## config.mk

```make
export PLATFORM = asap7
export DESIGN_NAME = req_ack_responder
export DESIGN_NICKNAME = d
export VERILOG_FILES = /design/src/rtl/req_ack_pkg.sv /design/src/rtl/req_ack_lat_cnt.sv /design/src/rtl/req_ack_responder.sv
export SDC_FILE = /design/constraint.sdc
export NUM_CORES = 1
export LEC_CHECK = 0
export ABC_AREA = 1
export BUFFER_PORTS_ARGS = -buffer_cell BUFx2_ASAP7_75t_R
export CAP_MARGIN = 40
export CORE_MARGIN = 1
export CORE_UTILIZATION = 55
export CORNER = TC
export CTS_CLUSTER_DIAMETER = 30
export DETAILED_ROUTE_END_ITERATION = 16
export HOLD_SLACK_MARGIN = 2.0
export PLACE_DENSITY = 0.81
export SLEW_MARGIN = 10
export SYNTH_ARGS = -nofsm -noshare
export SYNTH_HDL_FRONTEND = slang
export SYNTH_SLANG_ARGS = --single-unit
```

## constraint.sdc

```tcl
# times in ps, capacitances in fF
create_clock -name clk -period 515 [get_ports clk]
set_input_delay 77.25 -clock clk [delete_from_list [all_inputs] [get_ports clk]]
set_output_delay 77.25 -clock clk [all_outputs]
set_load 3 [all_outputs]
```

## src/rtl/req_ack_pkg.sv

```systemverilog
// Shared types and helpers for the req/ack responder: FSM states, latency limit and
// the lat_cfg-to-effective-latency mapping.
package req_ack_pkg;

  localparam int unsigned MAX_LAT_LIMIT = 3;

  typedef enum logic [1:0] {
    IDLE = 2'd0,
    WAIT = 2'd1,
    ACK  = 2'd2
  } state_e;

  // lat_cfg 0 and 1 both mean "next cycle"; larger requests are capped at max_lat.
  function automatic logic [1:0] eff_lat(input logic [1:0] cfg, input logic [1:0] max_lat);
    logic [1:0] l;
    if (cfg <= 2'd1) begin
      l = 2'd1;
    end else if (cfg > max_lat) begin
      l = max_lat;
    end else begin
      l = cfg;
    end
    return l;
  endfunction

endpackage

```

## src/rtl/req_ack_lat_cnt.sv

```systemverilog
// Latency counter: counts edges since accept and flags when the requested latency or the
// hard deadline would be met by entering ACK at the next edge.
module req_ack_lat_cnt
  import req_ack_pkg::*;
#(
  parameter logic [1:0] MaxLat = 2'(MAX_LAT_LIMIT)
) (
  input  logic       clk,
  input  logic       rst_n,
  input  logic       i_clear,
  input  logic       i_load,
  input  logic       i_en,
  input  logic [1:0] i_target,
  output logic       o_target,
  output logic       o_deadline
);

  logic [1:0] r_cnt;
  logic [2:0] w_next_lat;

  always_ff @(posedge clk or negedge rst_n) begin
    if (!rst_n) begin
      r_cnt <= 2'd0;
    end else if (i_clear) begin
      r_cnt <= 2'd0;
    end else if (i_load) begin
      r_cnt <= 2'd1;
    end else if (i_en && (r_cnt != 2'd3)) begin
      r_cnt <= r_cnt + 2'd1;
    end
  end

  // Latency the ack would have if the FSM entered ACK at the coming edge.
  assign w_next_lat = {1'b0, r_cnt} + 3'd1;
  assign o_target   = w_next_lat >= {1'b0, i_target};
  assign o_deadline = w_next_lat >= {1'b0, MaxLat};

endmodule

```

## src/rtl/req_ack_responder.sv

```systemverilog
// Request/acknowledge responder with bounded latency and busy back-pressure.
// Define REQ_ACK_RESPONDER_ASSERT_EN to compile in the embedded protocol assertions.
module req_ack_responder
  import req_ack_pkg::*;
#(
  parameter int unsigned DW      = 8,
  parameter int unsigned MAX_LAT = 3
) (
  input  logic          clk,
  input  logic          rst_n,
  input  logic          req,
  input  logic [DW-1:0] req_data,
  input  logic [1:0]    lat_cfg,
  input  logic          busy,
  output logic          ack,
  output logic [DW-1:0] resp_data,
  output logic          resp_err,
  output logic [15:0]   ack_cnt
);

  localparam int unsigned MaxLatI = (MAX_LAT < 1) ? 1 :
                                    ((MAX_LAT > MAX_LAT_LIMIT) ? MAX_LAT_LIMIT : MAX_LAT);
  localparam logic [1:0] MaxLat = 2'(MaxLatI);

  state_e        r_state;
  logic [DW-1:0] r_data;
  logic [1:0]    r_lat;
  logic          r_ack;
  logic [DW-1:0] r_resp_data;
  logic          r_resp_err;
  logic [15:0]   r_ack_cnt;

  logic [1:0] w_lat;
  logic       w_accept;
  logic       w_accept_ack;
  logic       w_wait_ack;
  logic       w_target;
  logic       w_deadline;

  assign w_lat        = eff_lat(lat_cfg, MaxLat);
  assign w_accept     = ((r_state == IDLE) || (r_state == ACK)) && req;
  // The accept edge itself counts as latency 1, so a short, unstalled request acks at once.
  assign w_accept_ack = ((w_lat == 2'd1) && !busy) || (MaxLat == 2'd1);
  assign w_wait_ack   = (r_state == WAIT) && ((w_target && !busy) || w_deadline);

  req_ack_lat_cnt #(
    .MaxLat(MaxLat)
  ) u_lat_cnt (
    .clk       (clk),
    .rst_n     (rst_n),
    .i_clear   (w_wait_ack),
    .i_load    (w_accept),
    .i_en      (r_state == WAIT),
    .i_target  (r_lat),
    .o_target  (w_target),
    .o_deadline(w_deadline)
  );

  always_ff @(posedge clk or negedge rst_n) begin
    if (!rst_n) begin
      r_state     <= IDLE;
      r_data      <= '0;
      r_lat       <= 2'd1;
      r_ack       <= 1'b0;
      r_resp_data <= '0;
      r_resp_err  <= 1'b0;
      r_ack_cnt   <= 16'd0;
    end else begin
      r_ack_cnt <= r_ack_cnt + {15'd0, r_ack};
      unique case (r_state)
        IDLE, ACK: begin
          if (req) begin
            r_data <= req_data;
            r_lat  <= w_lat;
            if (w_accept_ack) begin
              r_state     <= ACK;
              r_ack       <= 1'b1;
              r_resp_data <= req_data + DW'(1);
              r_resp_err  <= busy;
            end else begin
              r_state     <= WAIT;
              r_ack       <= 1'b0;
              r_resp_data <= '0;
              r_resp_err  <= 1'b0;
            end
          end else begin
            r_state     <= IDLE;
            r_ack       <= 1'b0;
            r_resp_data <= '0;
            r_resp_err  <= 1'b0;
          end
        end
        WAIT: begin
          if (w_wait_ack) begin
            r_state     <= ACK;
            r_ack       <= 1'b1;
            r_resp_data <= r_data + DW'(1);
            // Without busy the target is always met by the deadline, so busy marks a forced ack.
            r_resp_err  <= busy;
          end
        end
        default: begin
          r_state     <= IDLE;
          r_ack       <= 1'b0;
          r_resp_data <= '0;
          r_resp_err  <= 1'b0;
        end
      endcase
    end
  end

  assign ack       = r_ack;
  assign resp_data = r_resp_data;
  assign resp_err  = r_resp_err;
  assign ack_cnt   = r_ack_cnt;

`ifdef REQ_ACK_RESPONDER_ASSERT_EN
  a_req_ack: assert property (@(posedge clk) disable iff (!rst_n) req |-> ##[1:MaxLatI] ack)
    else $error("req not acknowledged within MAX_LAT cycles");

  a_ack_after_reset: assert property (@(posedge clk) $rose(rst_n) |-> !ack)
    else $error("ack high at the edge following reset release");

  a_err_with_ack: assert property (@(posedge clk) disable iff (!rst_n) resp_err |-> ack)
    else $error("resp_err asserted without ack");
`else
`endif

endmodule
```

==> impl_metrics.yaml <==
grt:
  grt_pass1_wl_um: 926
  grt.busiest_layer: "M2"
  grt_util_all_layers: 0.0734
  m3_usage: 0.146
  grt_max_degree: 40
  grt_pass1_vias: 2126
  grt-ovfl-total: 0
  m2_usage: 0.160
  m4_usage: 0.0277
clock_tree:
  cts_tree: "done"
  clockBufferDepth: 2
  cts_max_level: 2
  clock_latency_ps: 56
  cts_sinks: 39
  path_clk_slew_ps: 39
  postCtsHoldBufs: 0
  cts-resized-gates: 0
  cts_setup_buffers: 0
  root_buffer: "BUFx2"
  cts_buffers: 5
yosys:
  synth_cells: 247
  synthArstFlopShare: 1.00
  ys_seq_elements: 39
  yosysSeqAreaShare: 0.431
  yosysUniqueCellTypes: 30
  yosysWarnings: 1
  avgSynthCellArea_um2: 0.139
  syn_area_um2: 34.3
  synthFlopType: "DFFASRHQNx1"
run_status:
  run_status: "complete, no violations"
timing:
  clock_skew_ps: 5.63
  fin_hold_ws_ps: 32.1
  finalHoldViolCount: 0
  worstMarginPinSlew_ps: 168
  finalCritPeriodShare: 0.524
  layout_min_cycle_time_ps: 270
  max_freq_mhz: 3700
  maxSlewHeadroom: 0.475
  final-setup-viol-count: 0
  rsz0062_at_grt: "no"
  tns_ps: 0
  report.final.slew_viol_count: 0
run:
  max-cap-violations: 0
worst_setup_path:
  cp-end-kind: "primary output"
  critPathKind: "register to primary output"
  crit_required_ps: 438
  startpoint_type: "register"
  critPathArrivalTime_ps: 193
  cp_slowest_cell: "DFFASRHQNx1"
  max_stage_delay_ps: 81
  crit_chain: "INVx1 -> BUFx2"
  r2r_slack_ps: 245
  cp_top_family: "flip-flops"
  cp_max_fo: 4
  cp.buffers_inverters: 2
placed_design:
  numPortBuffers: 39
  dp_hpwl_um: 435
  globalplace.congestion: 0.555
floorplan:
  fp-row-count: 28
  die_w_um: 9.90
  start_util: 0.580
  fp.coreArea_um2: 59.2
  io_pins: 40
  die_y_um: 9.90
  dieArea_um2: 98.0
routing:
  vias: 2254
  wl_per_cell_um: 1.44
  drt-initial-drc-count: 20
  drt-total-wl_um: 554
  drc: 0
  routed_via_density: 5.85
  dr.pass1.iters: 2
  ant_nets: 0
final_layout:
  drive_gt1_frac: 0.286
  n_antenna_cell: 0
  layout.nets: 342
  post-route-util: 0.688
  area_growth_pct: 18.6
power_and_ir_drop:
  power.density_nw_per_um2: 9180
  ir_drop_uv: 2600
  power.leakage_uw: 0.0274
worst_hold_path:
  min_path_type: "input pin to register"
==> routing by layer <==
metal / share of wire / up-vias / routed length [um]
M1: - / 878 / -
M3: 0.49 / 137 / 271
M2: 0.36 / 1206 / 199
M4: 0.10 / 33 / 57
M6: 0 / 0 / 0
M5: 0.047 / 0 / 26
M7: 0 / - / 0
==> cell families (layout without fill, tap and decap cells) <==
logic type | Yosys count | after routing | synth area share
buf+inv | 51 | 95 | 0.0798
other cells | 1 | 39 | 0.00127
flops | 39 | 39 | 0.431
compound gates | 48 | 48 | 0.147
xor+xnor | 13 | 13 | 0.0620
simple gates | 95 | 95 | 0.279
==> Yosys cell counts, types with 6 or more instances <==
cell	n	share of area
INVx1	40	0.051
DFFASRHQNx1	39	0.43
NOR2x1	32	0.082
NAND2x1	20	0.051
AO21x1	19	0.048
AOI21x1	17	0.058
XOR2x2	9	0.042
AND2x2	8	0.020
AND3x1	8	0.020
AND2x4	7	0.030
NOR2x2	6	0.025
OAI21x1	6	0.020
==> flip-flops by register name (all words and copies together) (netlist names) <==
register,flops
r_data,8
resp_data,8
ack_cnt,16
u_lat_cnt.r_cnt,2
r_state,2
resp_err,1
r_lat,2
==> worst min-delay path: cells and delay by family <==
family / cells / cell delay (ps)
compound gates: 1 / 9
buf+inv: 2 / 23
==> where the power goes <==
group | switching, uW | total, uW | internal [uW]
registers | 27.7 | 143 | 115
clock network | 32.0 | 52.1 | 20.1
logic | 101 | 179 | 78.2
total | 160 | 374 | 213
==> stage by stage <==
step | power (uW) | std cells | worst slack (ps) | area [um2]
final | 374 | 385 | 245 | 40.7
after global routing | 388 | 385 | 234 | 40.7
after CTS | 376 | 385 | 244 | 40.7
after detailed placement | 324 | 377 | 251 | 40.0
after global placement | 323 | 377 | 256 | 40.0
after floorplan | 297 | 285 | 292 | 36.0
==> area by class of cell <==
class | count | area, um2
flip-flops and latches | 39 | 14.8
multi-input cells | 156 | 16.8
fillers | 311 | 18.5
tie cells | 39 | 1.71
well taps | 56 | 1.63
repair buffers | 39 | 2.84
inverters | 48 | 2.26
clock buffers | 6 | 0.569
clock inverters | 2 | 0.175
==> placed cells by master, fill, tap and decap left out <==
cell type	instances
OR3x2	1
INVx3	4
OR4x1	1
BUFx2	44
AND2x4	7
XOR2x1	3
NOR2x2	6
AOI22x1	1
NAND3x1	2
AND2x2	8
XNOR2x2	1
AND3x1	8
OR3x1	3
INVx2	5
NAND2x1	20
OAI21x1	6
NOR3x1	2
XOR2x2	9
NOR2x1	32
AOI21x1	17
INVx1	40
OAI22x1	1
NAND2x2	3
BUFx10	1
DFFASRHQNx1	39
AO21x1	19
AND4x1	2
INVx5	1
TIEHIx1	39
OA21x2	4
==> final timing paths <==
path | startpoint | endpoint | depth (start not counted)
max reg2reg | r_state[1] | resp_data[4] | 4
max | ack_cnt[8] | ack_cnt[8] | 2
min reg2reg | r_lat[0] | r_lat[0] | 1
max in group asynchronous | rst_n | r_lat[0] | 1
min | lat_cfg[0] | r_lat[0] | 3
min in group asynchronous | rst_n | resp_data[2] | 1
No activity file was read; power rests on OpenSTA's default activity.
